<file path="config.mk">
export PLATFORM = asap7
export DESIGN_NAME = running_light_ctrl_flat
export DESIGN_NICKNAME = d
export VERILOG_FILES = /design/src/rtl/running_light_ctrl_if.sv /design/src/rtl/running_light_ctrl.sv /design/src/flat_wrapper.sv
export SDC_FILE = /design/constraint.sdc
export NUM_CORES = 1
export LEC_CHECK = 0
export BUFFER_PORTS_ARGS = -buffer_cell BUFx2_ASAP7_75t_R
export CAP_MARGIN = 20
export CORE_UTILIZATION = 45
export CORNER = BC
export CTS_BUF_LIST = BUFx8_ASAP7_75t_R
export CTS_CLUSTER_DIAMETER = 25
export DETAILED_ROUTE_END_ITERATION = 8
export HOLD_SLACK_MARGIN = 2.0
export PLACE_DENSITY = 0.67
export SLEW_MARGIN = 20
export SYNTH_ARGS = -nofsm -noshare
export SYNTH_HDL_FRONTEND = slang
export SYNTH_SLANG_ARGS = --single-unit
</file>
<file path="constraint.sdc">
# times in ps, capacitances in fF
create_clock -name sys_clk -period 163 [get_ports sys_clk]
set_clock_uncertainty 5 [all_clocks]
set_input_delay 16.3 -clock sys_clk [delete_from_list [all_inputs] [get_ports sys_clk]]
set_output_delay 16.3 -clock sys_clk [all_outputs]
set_load 2 [all_outputs]
</file>
<file path="src/rtl/running_light_ctrl_if.sv">
// Step/control inputs and LED/position outputs of the running-light controller.
interface running_light_ctrl_if #(
  parameter int LED_NUM = 4,
  parameter int POS_W   = 4
);
  logic               step_in;
  logic               en;
  logic [1:0]         mode;
  logic [LED_NUM-1:0] led;
  logic [POS_W-1:0]   pos;
  logic               sweep_done;

  modport master (output step_in, en, mode, input led, pos, sweep_done);
  modport slave  (input step_in, en, mode, output led, pos, sweep_done);
endinterface

</file>
<file path="src/rtl/running_light_ctrl.sv">
// Single lit LED advanced by each level change of step_in; no backpressure.
// Latency: pos/sweep_done update 2 edges after step_in is first captured, led one edge later.
module running_light_ctrl #(
  parameter int   LED_NUM        = 4,
  parameter logic LED_ACTIVE_LOW = 1'b0,
  parameter int   POS_W          = 4
) (
  input  logic                  sys_clk,
  input  logic                  sys_rst_n,
  running_light_ctrl_if.slave   bus
);

  typedef enum logic {LEFT = 1'b0, RIGHT = 1'b1} dir_t;

  localparam logic [POS_W-1:0]   ZERO    = '0;
  localparam logic [POS_W-1:0]   ONE     = POS_W'(1);
  localparam logic [POS_W-1:0]   LAST    = POS_W'(LED_NUM - 1);
  localparam logic [POS_W-1:0]   PRELAST = POS_W'(LED_NUM - 2);
  localparam logic [LED_NUM-1:0] LED_ONE = LED_NUM'(1);
  localparam logic [LED_NUM-1:0] LED_INV = {LED_NUM{LED_ACTIVE_LOW}};

  logic               s1_q, s2_q, s3_q;
  logic [POS_W-1:0]   pos_q, pos_d;
  dir_t               dir_q, dir_d;
  logic               sweep_q, sweep_d;
  logic [LED_NUM-1:0] led_q, led_d;
  logic               step;

  assign step = s2_q ^ s3_q;

  always_ff @(posedge sys_clk or negedge sys_rst_n) begin
    if (!sys_rst_n) begin
      s1_q    <= 1'b0;
      s2_q    <= 1'b0;
      s3_q    <= 1'b0;
      pos_q   <= ZERO;
      dir_q   <= LEFT;
      sweep_q <= 1'b0;
      led_q   <= LED_ONE ^ LED_INV;
    end else begin
      s1_q    <= bus.step_in;
      s2_q    <= s1_q;
      s3_q    <= s2_q;
      pos_q   <= pos_d;
      dir_q   <= dir_d;
      sweep_q <= sweep_d;
      led_q   <= led_d;
    end
  end

  always_comb begin
    pos_d   = pos_q;
    dir_d   = dir_q;
    sweep_d = 1'b0;
    if (step && bus.en) begin
      unique case (bus.mode)
        2'b00: begin
          dir_d = LEFT;
          if (pos_q == LAST) begin
            pos_d   = ZERO;
            sweep_d = 1'b1;
          end else begin
            pos_d = pos_q + ONE;
          end
        end
        2'b01: begin
          dir_d = RIGHT;
          if (pos_q == ZERO) begin
            pos_d   = LAST;
            sweep_d = 1'b1;
          end else begin
            pos_d = pos_q - ONE;
          end
        end
        2'b10: begin
          // Bounce happens on the step that would leave the range, so end LEDs light once.
          if (dir_q == LEFT) begin
            if (pos_q == LAST) begin
              dir_d = RIGHT;
              pos_d = PRELAST;
            end else begin
              pos_d = pos_q + ONE;
            end
          end else begin
            if (pos_q == ZERO) begin
              dir_d = LEFT;
              pos_d = ONE;
            end else begin
              pos_d = pos_q - ONE;
            end
          end
          sweep_d = (pos_d == ZERO);
        end
        2'b11: begin
        end
      endcase
    end
    led_d = bus.en ? ((LED_ONE << pos_q) ^ LED_INV) : LED_INV;
  end

  assign bus.pos        = pos_q;
  assign bus.led        = led_q;
  assign bus.sweep_done = sweep_q;

endmodule

</file>
<file path="src/flat_wrapper.sv">
// flat-port wrapper written by rule: the top's interface ports become plain ports
module running_light_ctrl_flat 
#(
  parameter int   LED_NUM        = 4,
  parameter logic LED_ACTIVE_LOW = 1'b0,
  parameter int   POS_W          = 4
)
  (sys_clk, sys_rst_n, bus_step_in, bus_en, bus_mode, bus_led, bus_pos, bus_sweep_done);
  running_light_ctrl_if #(.LED_NUM(LED_NUM), .POS_W(POS_W)) bus_i ();
  input  logic sys_clk;
  input  logic sys_rst_n;
  input wire logic [$bits(bus_i.step_in)-1:0] bus_step_in;
  input wire logic [$bits(bus_i.en)-1:0] bus_en;
  input wire logic [$bits(bus_i.mode)-1:0] bus_mode;
  output wire logic [$bits(bus_i.led)-1:0] bus_led;
  output wire logic [$bits(bus_i.pos)-1:0] bus_pos;
  output wire logic [$bits(bus_i.sweep_done)-1:0] bus_sweep_done;
  assign bus_i.step_in = bus_step_in;
  assign bus_i.en = bus_en;
  assign bus_i.mode = bus_mode;
  assign bus_led = bus_i.led;
  assign bus_pos = bus_i.pos;
  assign bus_sweep_done = bus_i.sweep_done;
  running_light_ctrl #(.LED_NUM(LED_NUM), .LED_ACTIVE_LOW(LED_ACTIVE_LOW), .POS_W(POS_W)) u_core (.sys_clk(sys_clk), .sys_rst_n(sys_rst_n), .bus(bus_i));
endmodule
</file>
==> metrics.txt, run 1 <==
# TYPE chip_impl_metric gauge
chip_impl_info{name="run_status",value="complete, but fails checks"} 1
chip_impl_info{name="violations",value="setup timing"} 1
chip_impl_metric{name="peakVddDrop",unit="uV"} 20400
chip_impl_info{name="layout.cells.most_common_list",value="BUFx2_ASAP7_75t_R (19), BUFx3_ASAP7_75t_R (19), DFFASRHQNx1_ASAP7_75t_R (13), TIEHIx1_ASAP7_75t_R (13)"} 1
chip_impl_metric{name="postRouteAntennaNets",unit=""} 0
chip_impl_metric{name="num_rows",unit=""} 19
chip_impl_metric{name="place_worst_setup_slack",unit="ps"} -25.7
chip_impl_metric{name="die_area",unit="sq um"} 52.6
chip_impl_metric{name="grt.m4_usage",unit="%"} 0.975
chip_impl_metric{name="achievable-frequency",unit="GHz"} 5.30
chip_impl_metric{name="finalNonFillerCells",unit=""} 180
chip_impl_metric{name="syn_inst",unit=""} 91
chip_impl_metric{name="power.density_cell_area",unit="nW/um^2"} 46400
chip_impl_metric{name="static-leakage-power",unit="nW"} 9.24
chip_impl_metric{name="power_frac_seq",unit="%"} 19.7
chip_impl_metric{name="place_area",unit="sq um"} 16.3
chip_impl_metric{name="global_route.usage.m2",unit="%"} 13.3
chip_impl_metric{name="report.final.hold_viol_count",unit=""} 0
chip_impl_metric{name="swShare",unit="%"} 38.0
chip_impl_metric{name="crit_path_max_fanout",unit=""} 5
chip_impl_metric{name="max-cap-violations",unit=""} 0
chip_impl_info{name="crit_path_end_kind",value="flop"} 1
chip_impl_metric{name="setup_ws",unit="ps"} -25.6
chip_impl_metric{name="buffer_ports.inserted",unit=""} 14
chip_impl_metric{name="comb_power_share",unit="%"} 64.4
chip_impl_metric{name="groute.layer.m3.usage",unit="%"} 13.1
chip_impl_metric{name="cts.htree.levels",unit=""} 1
chip_impl_metric{name="layout.nets",unit=""} 149
chip_impl_info{name="worstSetupPathType",value="reg -> reg"} 1
chip_impl_metric{name="finalSetupViolCount",unit=""} 5
chip_impl_metric{name="dieHeight",unit="um"} 7.25
chip_impl_metric{name="route.detailed.vias_per_inst",unit=""} 5.63
chip_impl_metric{name="detailedRoute.firstPassIterationCount",unit=""} 2
chip_impl_info{name="timing.hold.worst.class",value="in -> async"} 1
chip_impl_metric{name="min_period",unit="ps"} 189
chip_impl_metric{name="die_w",unit="um"} 7.25
chip_impl_metric{name="grt_max_degree",unit=""} 14
chip_impl_metric{name="routed-via-count",unit=""} 1013
chip_impl_metric{name="grt_first_pass_wirelength",unit="um"} 410
chip_impl_metric{name="final.hold.worst_slack",unit="ps"} 3.83
chip_impl_metric{name="number_of_placed_instances_taps_included",unit=""} 169
chip_impl_metric{name="clkLatencyLatePin",unit="ps"} 33
chip_impl_metric{name="synthesis.area_per_instance",unit="sq um"} 0.137
chip_impl_metric{name="power.switching",unit="mW"} 0.310
chip_impl_metric{name="clock-sinks",unit=""} 13
chip_impl_metric{name="dp.final_hpwl",unit="um"} 190
chip_impl_metric{name="groute.usage.overall",unit="%"} 6.28
chip_impl_metric{name="routed_wire_length_per_instance",unit="um"} 1.37
chip_impl_metric{name="routed_wl",unit="um"} 247
chip_impl_metric{name="drive_above_1_share",unit="%"} 46.5
chip_impl_metric{name="core",unit="sq um"} 26.6
chip_impl_metric{name="timing.max_slew.rel_slack",unit="%"} 86.5
chip_impl_metric{name="start_util",unit="%"} 46.7
chip_impl_info{name="regToRegStartpoint",value="u_core.bus.pos[0]"} 1
chip_impl_metric{name="synthesis.area",unit="sq um"} 12.4
chip_impl_info{name="clockRootBuffer",value="BUFx8_ASAP7_75t_R"} 1
chip_impl_metric{name="post-layout-total-power",unit="mW"} 0.815
chip_impl_metric{name="internal_power",unit="mW"} 0.505
chip_impl_info{name="grt_setup_unrepaired",value="yes"} 1
chip_impl_metric{name="clk_pin_slew_worst_paths",unit="ps"} 9
chip_impl_info{name="crit-reg2reg-capture",value="u_core.bus.sweep_done"} 1
chip_impl_metric{name="worst-endpoint-arrival",unit="ps"} 202
chip_impl_metric{name="cts-buffers-inserted",unit=""} 3
chip_impl_metric{name="area_growth",unit="%"} 41.3
chip_impl_metric{name="first_iter_violations",unit=""} 43
chip_impl_metric{name="cts.path.max_buffers",unit=""} 2
chip_impl_metric{name="timing_worst_slew_pin_value",unit="ps"} 43.3
chip_impl_metric{name="place.gp.congestion",unit=""} 0.460
chip_impl_metric{name="power_share_of_the_clock_group",unit="%"} 15.9
chip_impl_metric{name="ff2ff_setup_slack",unit="ps"} -26
chip_impl_metric{name="worst_r2r_path_depth",unit=""} 5
chip_impl_metric{name="io-pin-count",unit=""} 15
chip_impl_metric{name="ys.warnings.count",unit=""} 1
chip_impl_metric{name="cell_variety_after_synth",unit=""} 26
chip_impl_info{name="grt.busiest_layer",value="M2"} 1
chip_impl_metric{name="synth.ff_latch_count",unit=""} 13
chip_impl_metric{name="final.setup.tns",unit="ps"} -101
chip_impl_metric{name="min_period_over_period",unit="%"} 116
chip_impl_metric{name="drcViolationCount",unit=""} 0
chip_impl_metric{name="grt-ovfl-total",unit=""} 0
chip_impl_info{name="critical_path_start_type",value="flop"} 1
chip_impl_info{name="cts_tree",value="done"} 1
chip_impl_metric{name="layout.core_utilization",unit="%"} 66.0
chip_impl_metric{name="synth_seq_area_share",unit="%"} 39.7
chip_impl_metric{name="postLayoutCellArea",unit="sq um"} 17.6
chip_impl_metric{name="grt_pass1_vias",unit=""} 928
chip_impl_metric{name="critical_path_required",unit="ps"} 177
chip_impl_metric{name="slew_viol_final",unit=""} 0
chip_impl_metric{name="diodes",unit=""} 0
==> layout make-up <==
type	instances	area, sq um
Timing Repair Buffer	41	3.48
Tap cell	38	1.11
Tie cell	13	0.569
Sequential cell	13	4.93
Fill cell	167	9.04
Multi-Input combinational cell	57	6.21
Clock inverter	1	0.0583
Inverter	14	0.671
Clock buffer	3	0.525
==> how the worst max path moves through the flow <==
| stage | start | end | cells after the start |
|---|---|---|---|
| 5_1_grt | u_core.bus.pos[0] | u_core.bus.sweep_done | 5 |
| 4_1_cts | u_core.bus.pos[0] | u_core.bus.sweep_done | 5 |
| 3_3_place_gp | u_core.bus.pos[0] | u_core.bus.sweep_done | 6 |
| 3_5_place_dp | u_core.bus.pos[0] | u_core.bus.sweep_done | 6 |
| 2_1_floorplan | u_core.bus.pos[2] | u_core.bus.sweep_done | 6 |
| 6_report | u_core.bus.pos[0] | u_core.bus.sweep_done | 5 |
==> synth_stat cells (all sizes together) <==
cell type	number	area, sq um
AND4	1	0.102
BUF	6	0.627
AND2	5	0.437
NAND3	1	0.160
AO21	7	0.612
OR3	4	0.350
AO221	2	0.292
AOI211	2	0.350
NOR3	1	0.160
DFFASRHQN	13	4.93
OA21	3	0.306
TIEHI	1	0.0437
NOR2	2	0.175
OR4	3	0.306
XOR2	2	0.321
OA211	3	0.350
OR2	1	0.0875
AOI21	4	0.467
INV	14	0.671
XNOR2	3	0.481
AOI22	1	0.146
AND3	10	0.875
NAND2	2	0.175
==> cell families after synthesis <==
kind of cell / after synthesis / synth area share (%)
AO/OA/AOI/OAI: 22 / 20.3
XOR/XNOR: 5 / 6.46
buffers and inverters: 20 / 10.4
flip-flops: 13 / 39.7
other: 1 / 0.352
AND/OR/NAND/NOR: 30 / 22.8
==> registers in the layout (all words and copies together) (netlist names) <==
signal / count
u_core.dir_q: 1
u_core.bus.sweep_done: 1
u_core.s3_q: 1
u_core.s1_q: 1
u_core.bus.led: 4
u_core.bus.pos: 4
u_core.s2_q: 1
==> layer usage <==
metal	vias up	wire length, um	part of all wire [%]
M1	396	-	-
M2	552	90	36
M3	53	127	51
M4	12	18	7.3
M5	0	11	4.5
M6	0	0	0
M7	-	0	0
==> power groups by stage <==
stage               registers (mW)  logic [mW]  clock network (mW)
finish                       0.161       0.525               0.129
global route                 0.163       0.543               0.133
CTS                          0.158       0.514               0.130
detailed placement           0.160       0.489                   0
global placement             0.160       0.486                   0
floorplan                    0.160       0.347                   0
==> timing repair <==
item	in CTS	in global routing
hold buffers	5	0
gates resized for setup	1	2
pin swaps	4	3
endpoints found under the hold margin	14	0
setup buffers	3	1
setup endpoints to repair	5	6
==> worst max-delay path: stages, from the launching register on <==
cell	delay [ps]
DFFASRHQNx1_ASAP7_75t_R	56
OR3x1_ASAP7_75t_R	30
OR3x1_ASAP7_75t_R	21
OA211x2_ASAP7_75t_R	27
OR4x1_ASAP7_75t_R	26
AOI21x1_ASAP7_75t_R	9
(Power assumes the default switching activity.)
==> run 2, diff against run 1 <==
Settings changed: SETUP_SLACK_MARGIN from default to 50.0.
==> metrics.txt, run 2 (synthesis results as in run 1) <==
# TYPE chip_impl_metric gauge
chip_impl_info{name="violations",value="setup timing"} 1
chip_impl_metric{name="cts.path.max_buffers",unit=""} 2
chip_impl_metric{name="buffer_ports.inserted",unit=""} 14
chip_impl_metric{name="layout.nets",unit=""} 152
chip_impl_metric{name="report.final.hold_viol_count",unit=""} 0
chip_impl_metric{name="groute.usage.overall",unit="%"} 6.70
chip_impl_metric{name="die_area",unit="sq um"} 52.6
chip_impl_metric{name="die_w",unit="um"} 7.25
chip_impl_metric{name="setup_ws",unit="ps"} -20.5
chip_impl_metric{name="num_rows",unit=""} 19
chip_impl_metric{name="diodes",unit=""} 0
chip_impl_metric{name="final.setup.tns",unit="ps"} -76.7
chip_impl_info{name="worstSetupPathType",value="reg -> reg"} 1
chip_impl_info{name="grt_setup_unrepaired",value="yes"} 1
chip_impl_metric{name="first_iter_violations",unit=""} 10
chip_impl_metric{name="io-pin-count",unit=""} 15
chip_impl_metric{name="static-leakage-power",unit="nW"} 10.3
chip_impl_metric{name="routed-via-count",unit=""} 1029
chip_impl_metric{name="area_growth",unit="%"} 48.5
chip_impl_metric{name="dieHeight",unit="um"} 7.25
chip_impl_metric{name="crit_path_max_fanout",unit=""} 4
chip_impl_metric{name="place_area",unit="sq um"} 16.1
chip_impl_metric{name="peakVddDrop",unit="uV"} 25200
chip_impl_metric{name="cts.htree.levels",unit=""} 1
chip_impl_metric{name="timing.max_slew.rel_slack",unit="%"} 85.9
chip_impl_metric{name="finalSetupViolCount",unit=""} 5
chip_impl_metric{name="seqCellArea",unit="sq um"} 4.93
chip_impl_metric{name="postRouteAntennaNets",unit=""} 0
chip_impl_metric{name="achievable-frequency",unit="GHz"} 5.45
chip_impl_metric{name="drcViolationCount",unit=""} 0
chip_impl_info{name="critical_path_start_type",value="flop"} 1
chip_impl_metric{name="drive_above_1_share",unit="%"} 47.6
chip_impl_info{name="crit_path_end_kind",value="flop"} 1
chip_impl_metric{name="layout.core_utilization",unit="%"} 69.4
chip_impl_metric{name="slew_viol_final",unit=""} 0
chip_impl_metric{name="grt_max_degree",unit=""} 14
chip_impl_metric{name="fill_cells",unit=""} 146
chip_impl_metric{name="clk_pin_slew_worst_paths",unit="ps"} 9
chip_impl_metric{name="worst-endpoint-arrival",unit="ps"} 197
chip_impl_info{name="layout.cells.most_common_list",value="BUFx3_ASAP7_75t_R (25), DFFASRHQNx1_ASAP7_75t_R (13), TIEHIx1_ASAP7_75t_R (13), INVx1_ASAP7_75t_R (11), BUFx2_ASAP7_75t_R (10)"} 1
chip_impl_metric{name="min_period_over_period",unit="%"} 113
chip_impl_metric{name="grt-ovfl-total",unit=""} 0
chip_impl_metric{name="start_util",unit="%"} 46.7
chip_impl_metric{name="clock-sinks",unit=""} 13
chip_impl_metric{name="ff2ff_setup_slack",unit="ps"} -20
chip_impl_metric{name="power.density_cell_area",unit="nW/um^2"} 47900
chip_impl_info{name="mostFrequentLayoutCell",value="BUFx3_ASAP7_75t_R"} 1
chip_impl_metric{name="core",unit="sq um"} 26.6
chip_impl_metric{name="dp.final_hpwl",unit="um"} 200
chip_impl_metric{name="grt_first_pass_wirelength",unit="um"} 435
chip_impl_metric{name="place.gp.congestion",unit=""} 0.461
chip_impl_info{name="clockRootBuffer",value="BUFx8_ASAP7_75t_R"} 1
chip_impl_metric{name="max-cap-violations",unit=""} 0
chip_impl_metric{name="clkLatencyLatePin",unit="ps"} 32
chip_impl_metric{name="detailedRoute.firstPassIterationCount",unit=""} 2
chip_impl_metric{name="routed_wire_length_per_instance",unit="um"} 1.45
chip_impl_info{name="run_status",value="complete, but fails checks"} 1
chip_impl_metric{name="postLayoutCellArea",unit="sq um"} 18.4
chip_impl_metric{name="routed_wl",unit="um"} 266
chip_impl_info{name="timing.hold.worst.class",value="in -> async"} 1
chip_impl_info{name="cts_tree",value="done"} 1
chip_impl_metric{name="critical_path_required",unit="ps"} 177
chip_impl_metric{name="footprint_of_the_multi_input_gates",unit="sq um"} 6.33
chip_impl_metric{name="cts-buffers-inserted",unit=""} 3
chip_impl_metric{name="route.detailed.vias_per_inst",unit=""} 5.62
chip_impl_metric{name="timing_worst_slew_pin_value",unit="ps"} 45.2
chip_impl_metric{name="grt_pass1_vias",unit=""} 993
chip_impl_metric{name="min_period",unit="ps"} 183
## run 2: changes by cell type in the layout (fill, tap and decap cells not counted), sizes merged
| cell | delta |
|---|---|
| BUF | +3 |
## run 2: final cells by class
class,instances,share of cell area [%]
multi-input cells,57,34.3
flip-flops and latches,13,26.7
repair buffers,44,22.9
well taps,38,6.01
inverters,14,3.87
tie cells,13,3.08
clock buffers,3,2.85
clock inverters,1,0.237
## run 2: power breakdown
group	leakage (nW)	total (mW)	internal, mW	switching [mW]
registers	1.46	0.162	0.136	0.0262
clock network	0.473	0.126	0.0845	0.0419
logic	8.33	0.596	0.337	0.258
## run 2: through the flow
| stage | power, mW | worst slack [ps] | cells | hold slack (ps) |
|---|---|---|---|---|
| 6_report | 0.884 | -20.5 | 183 | 4.39 |
| 5_1_grt | 0.909 | -24.7 | 183 | 5.90 |
| 4_1_cts | 0.857 | -17.8 | 181 | 4.43 |
| 3_3_place_gp | 0.640 | -14.8 | 167 | 12.4 |
| 3_5_place_dp | 0.644 | -16.2 | 167 | 12.7 |
| 2_1_floorplan | 0.513 | -17.4 | 103 | -14.5 |
## run 2: critical path, stage by stage (launching register included)
cell and delay (ps):
DFFASRHQNx1_ASAP7_75t_R 52, OR3x1_ASAP7_75t_R 27, OR3x1_ASAP7_75t_R 22, OA211x2_ASAP7_75t_R 28
OR4x1_ASAP7_75t_R 26, AOI21x1_ASAP7_75t_R 9
## run 2: routing by layer
layer  GRT usage, %  wire, um  up-vias
M1                -         -      402
M2             13.8        93      556
M3             14.8       142       59
M4             1.14        20       12
M5             2.66         9        0
M6                0         0        0
M7                0         0        -
## run 2: path summary, 6_finish.rpt
path	startpoint	endpoint	cells after the start
hold / removal	sys_rst_n	u_core.bus.pos[2]	3
min in group sys_clk	bus_mode[1]	u_core.bus.sweep_done	3
max in group asynchronous	sys_rst_n	u_core.bus.led[0]	3
hold reg to reg	u_core.s1_q	u_core.s2_q	1
setup / recovery	u_core.bus.pos[0]	u_core.bus.sweep_done	5
setup reg to reg	u_core.bus.pos[0]	u_core.bus.sweep_done	5
## run 2: what timing repair did
item	CTS	global route
resized for setup	19	3
hold endpoints to repair	14	0
setup buffers	5	2
pin swaps	3	1
endpoints found under the setup margin	19	19
hold buffers	5	0
==> run 3, diff against run 2 <==
Settings changed: CAP_MARGIN 20 to 0, CORE_MARGIN from default to 3, MAX_ROUTING_LAYER from default to M5.
==> metrics.txt, run 3 (synthesis results as in run 1) <==
# TYPE chip_impl_metric gauge
chip_impl_metric{name="min_period_over_period",unit="%"} 111
chip_impl_metric{name="m4WireLength",unit="um"} 37
chip_impl_metric{name="place_area",unit="sq um"} 16.3
chip_impl_metric{name="place_worst_setup_slack",unit="ps"} -20.3
chip_impl_metric{name="setup_ws",unit="ps"} -18.6
chip_impl_metric{name="routed-via-count",unit=""} 1066
chip_impl_metric{name="dieHeight",unit="um"} 11.3
chip_impl_metric{name="groute.usage.overall",unit="%"} 3.60
chip_impl_info{name="mostFrequentLayoutCell",value="BUFx3_ASAP7_75t_R"} 1
chip_impl_info{name="timing.hold.worst.class",value="in -> reg"} 1
chip_impl_metric{name="max-cap-violations",unit=""} 0
chip_impl_metric{name="wirelength_m2",unit="um"} 101
chip_impl_metric{name="first_iter_violations",unit=""} 21
chip_impl_info{name="grt_setup_unrepaired",value="yes"} 1
chip_impl_metric{name="internal_power",unit="mW"} 0.622
chip_impl_metric{name="final.hold.worst_slack",unit="ps"} 2.63
chip_impl_metric{name="min_period",unit="ps"} 182
chip_impl_metric{name="clkLatencyLatePin",unit="ps"} 33
chip_impl_metric{name="grt-ovfl-total",unit=""} 0
chip_impl_metric{name="power_frac_seq",unit="%"} 16.8
chip_impl_metric{name="routed_wire_length_per_instance",unit="um"} 1.58
chip_impl_metric{name="die_w",unit="um"} 11.3
chip_impl_metric{name="drive_above_1_share",unit="%"} 51.0
chip_impl_metric{name="buffer_ports.inserted",unit=""} 14
chip_impl_metric{name="diodes",unit=""} 0
chip_impl_metric{name="clock-sinks",unit=""} 13
chip_impl_metric{name="seqCellArea",unit="sq um"} 4.93
chip_impl_info{name="crit_path_end_kind",value="flop"} 1
chip_impl_metric{name="critical_path_required",unit="ps"} 177
chip_impl_metric{name="num_rows",unit=""} 18
chip_impl_metric{name="die_area",unit="sq um"} 127
chip_impl_metric{name="timing_worst_slew_pin_value",unit="ps"} 43.4
chip_impl_info{name="critical-path-top-delay-family",value="flip-flops"} 1
chip_impl_metric{name="core",unit="sq um"} 25.2
chip_impl_metric{name="finalSetupViolCount",unit=""} 5
chip_impl_metric{name="grt_pass1_vias",unit=""} 971
chip_impl_metric{name="io-pin-count",unit=""} 15
chip_impl_metric{name="grt_max_degree",unit=""} 14
chip_impl_metric{name="cts.path.max_buffers",unit=""} 2
chip_impl_metric{name="worst-path-buf-inv",unit=""} 1
chip_impl_metric{name="grt_first_pass_wirelength",unit="um"} 456
chip_impl_metric{name="crit_path_max_fanout",unit=""} 5
chip_impl_info{name="timing.critical_path.mode_cell",value="AND3x1_ASAP7_75t_R"} 1
chip_impl_info{name="cts_tree",value="done"} 1
chip_impl_info{name="layout.cells.most_common_list",value="BUFx3_ASAP7_75t_R (31), DFFASRHQNx1_ASAP7_75t_R (13), TIEHIx1_ASAP7_75t_R (13), BUFx6f_ASAP7_75t_R (11)"} 1
chip_impl_metric{name="swShare",unit="%"} 35.8
chip_impl_metric{name="clk_pin_slew_worst_paths",unit="ps"} 9
chip_impl_info{name="run_status",value="complete, but fails checks"} 1
chip_impl_metric{name="routed_wl",unit="um"} 298
chip_impl_metric{name="power.switching",unit="mW"} 0.347
chip_impl_info{name="critical_path_start_type",value="flop"} 1
chip_impl_metric{name="postRouteAntennaNets",unit=""} 0
chip_impl_metric{name="route.detailed.vias_per_inst",unit=""} 5.64
chip_impl_metric{name="slew_viol_final",unit=""} 0
chip_impl_metric{name="static-leakage-power",unit="nW"} 11.0
chip_impl_info{name="cpMaxStageDelayCell",value="DFFASRHQNx1_ASAP7_75t_R"} 1
chip_impl_metric{name="cts.htree.levels",unit=""} 1
chip_impl_metric{name="power_share_of_the_clock_group",unit="%"} 13.4
chip_impl_metric{name="fill_cells",unit=""} 131
chip_impl_metric{name="start_util",unit="%"} 49.3
chip_impl_info{name="critical_path.cell_chain",value="BUFx3 > AND3x1 > AOI21x1 > NOR3x1 > AO21x1 > AND3x1 > AO221x1"} 1
chip_impl_metric{name="power.density_cell_area",unit="nW/um^2"} 50300
chip_impl_metric{name="worst-endpoint-arrival",unit="ps"} 196
chip_impl_metric{name="peakVddDrop",unit="uV"} 23300
chip_impl_metric{name="detailedRoute.firstPassIterationCount",unit=""} 3
chip_impl_metric{name="layout.nets",unit=""} 160
chip_impl_metric{name="comb_power_share",unit="%"} 69.8
chip_impl_metric{name="area_growth",unit="%"} 54.9
chip_impl_metric{name="dp.final_hpwl",unit="um"} 221
chip_impl_metric{name="detailroute.wirelength.m3",unit="um"} 149
chip_impl_metric{name="timing.max_slew.rel_slack",unit="%"} 86.5
chip_impl_info{name="violations",value="setup timing"} 1
chip_impl_metric{name="achievable-frequency",unit="GHz"} 5.51
chip_impl_metric{name="drcViolationCount",unit=""} 0
chip_impl_metric{name="postLayoutCellArea",unit="sq um"} 19.2
chip_impl_metric{name="place.gp.congestion",unit=""} 0.502
chip_impl_info{name="clockRootBuffer",value="BUFx8_ASAP7_75t_R"} 1
chip_impl_metric{name="report.final.hold_viol_count",unit=""} 0
chip_impl_metric{name="cp_slowest_stage_delay",unit="ps"} 50
chip_impl_metric{name="footprint_of_the_multi_input_gates",unit="sq um"} 6.33
chip_impl_metric{name="cts-buffers-inserted",unit=""} 3
chip_impl_info{name="worstSetupPathType",value="reg -> reg"} 1
## run 3: cell types whose count changed in the layout (fill, tap and decap cells not counted)
cell / before / now
INVx4_ASAP7_75t_R: 0 / 1
BUFx6f_ASAP7_75t_R: 9 / 11
INVx1_ASAP7_75t_R: 11 / 10
BUFx3_ASAP7_75t_R: 25 / 31
## run 3: final timing paths
check / start / to / slack, ps / cells after the start
max: u_core.bus.pos[0] / u_core.bus.pos[2] / -19 / 7
min: bus_mode[1] / u_core.bus.pos[3] / 3 / 3
max reg2reg: u_core.bus.pos[0] / u_core.bus.pos[2] / -19 / 7
min reg2reg: u_core.s1_q / u_core.s2_q / 27 / 1
max in group asynchronous: sys_rst_n / u_core.bus.led[0] / 124 / 3
min in group asynchronous: sys_rst_n / u_core.dir_q / 4 / 3
## run 3: final cells by class
| class | instances | share of cell area [%] |
|---|---|---|
| Tie cell | 13 | 2.95 |
| Multi-Input combinational cell | 57 | 32.9 |
| Sequential cell | 13 | 25.6 |
| Clock buffer | 3 | 2.73 |
| Inverter | 14 | 3.86 |
| Clock inverter | 1 | 0.303 |
| Timing Repair Buffer | 52 | 26.2 |
| Tap cell | 36 | 5.45 |
## run 3: repair_timing
| action | CTS | global route |
|---|---|---|
| hold buffers | 5 | 0 |
| pin swaps | 13 | 9 |
| gates resized for setup | 23 | 7 |
| endpoints found under the hold margin | 14 | 0 |
| setup endpoints to repair | 19 | 19 |
| cloned | 0 | 0 |
| setup buffers | 5 | 7 |
## run 3: metrics by stage
stage          util [%]  TNS, ps  power, mW  cells
6_report           76.4    -74.3      0.968    189
5_1_grt            76.4    -87.7      0.998    189
4_1_cts            72.5    -66.7      0.897    182
3_5_place_dp       64.6    -83.0      0.676    168
3_3_place_gp       64.6    -75.5      0.674    168
2_1_floorplan         -    -45.6      0.513    103
## run 3: per-layer routing
layer / global-route usage [%] / vias to the layer above / share of wire [%]
M1: - / 418 / -
M6: - / 0 / 0
M2: 5.71 / 567 / 34
M5: 0.837 / 0 / 3.0
M3: 5.36 / 71 / 50
M4: 1.56 / 10 / 12
M7: - / - / 0
## run 3: power groups by stage
stage | clock network, mW | registers, mW | logic, mW
after global placement | 0 | 0.165 | 0.509
after floorplan | 0 | 0.161 | 0.353
after global routing | 0.134 | 0.164 | 0.699
after detailed placement | 0 | 0.165 | 0.512
final | 0.130 | 0.163 | 0.676
after CTS | 0.131 | 0.162 | 0.605
## run 3: worst min-delay path, cell delays in order
cell and delay (ps):
BUFx2_ASAP7_75t_R 16, NAND3x1_ASAP7_75t_R 11, AOI22x1_ASAP7_75t_R 8
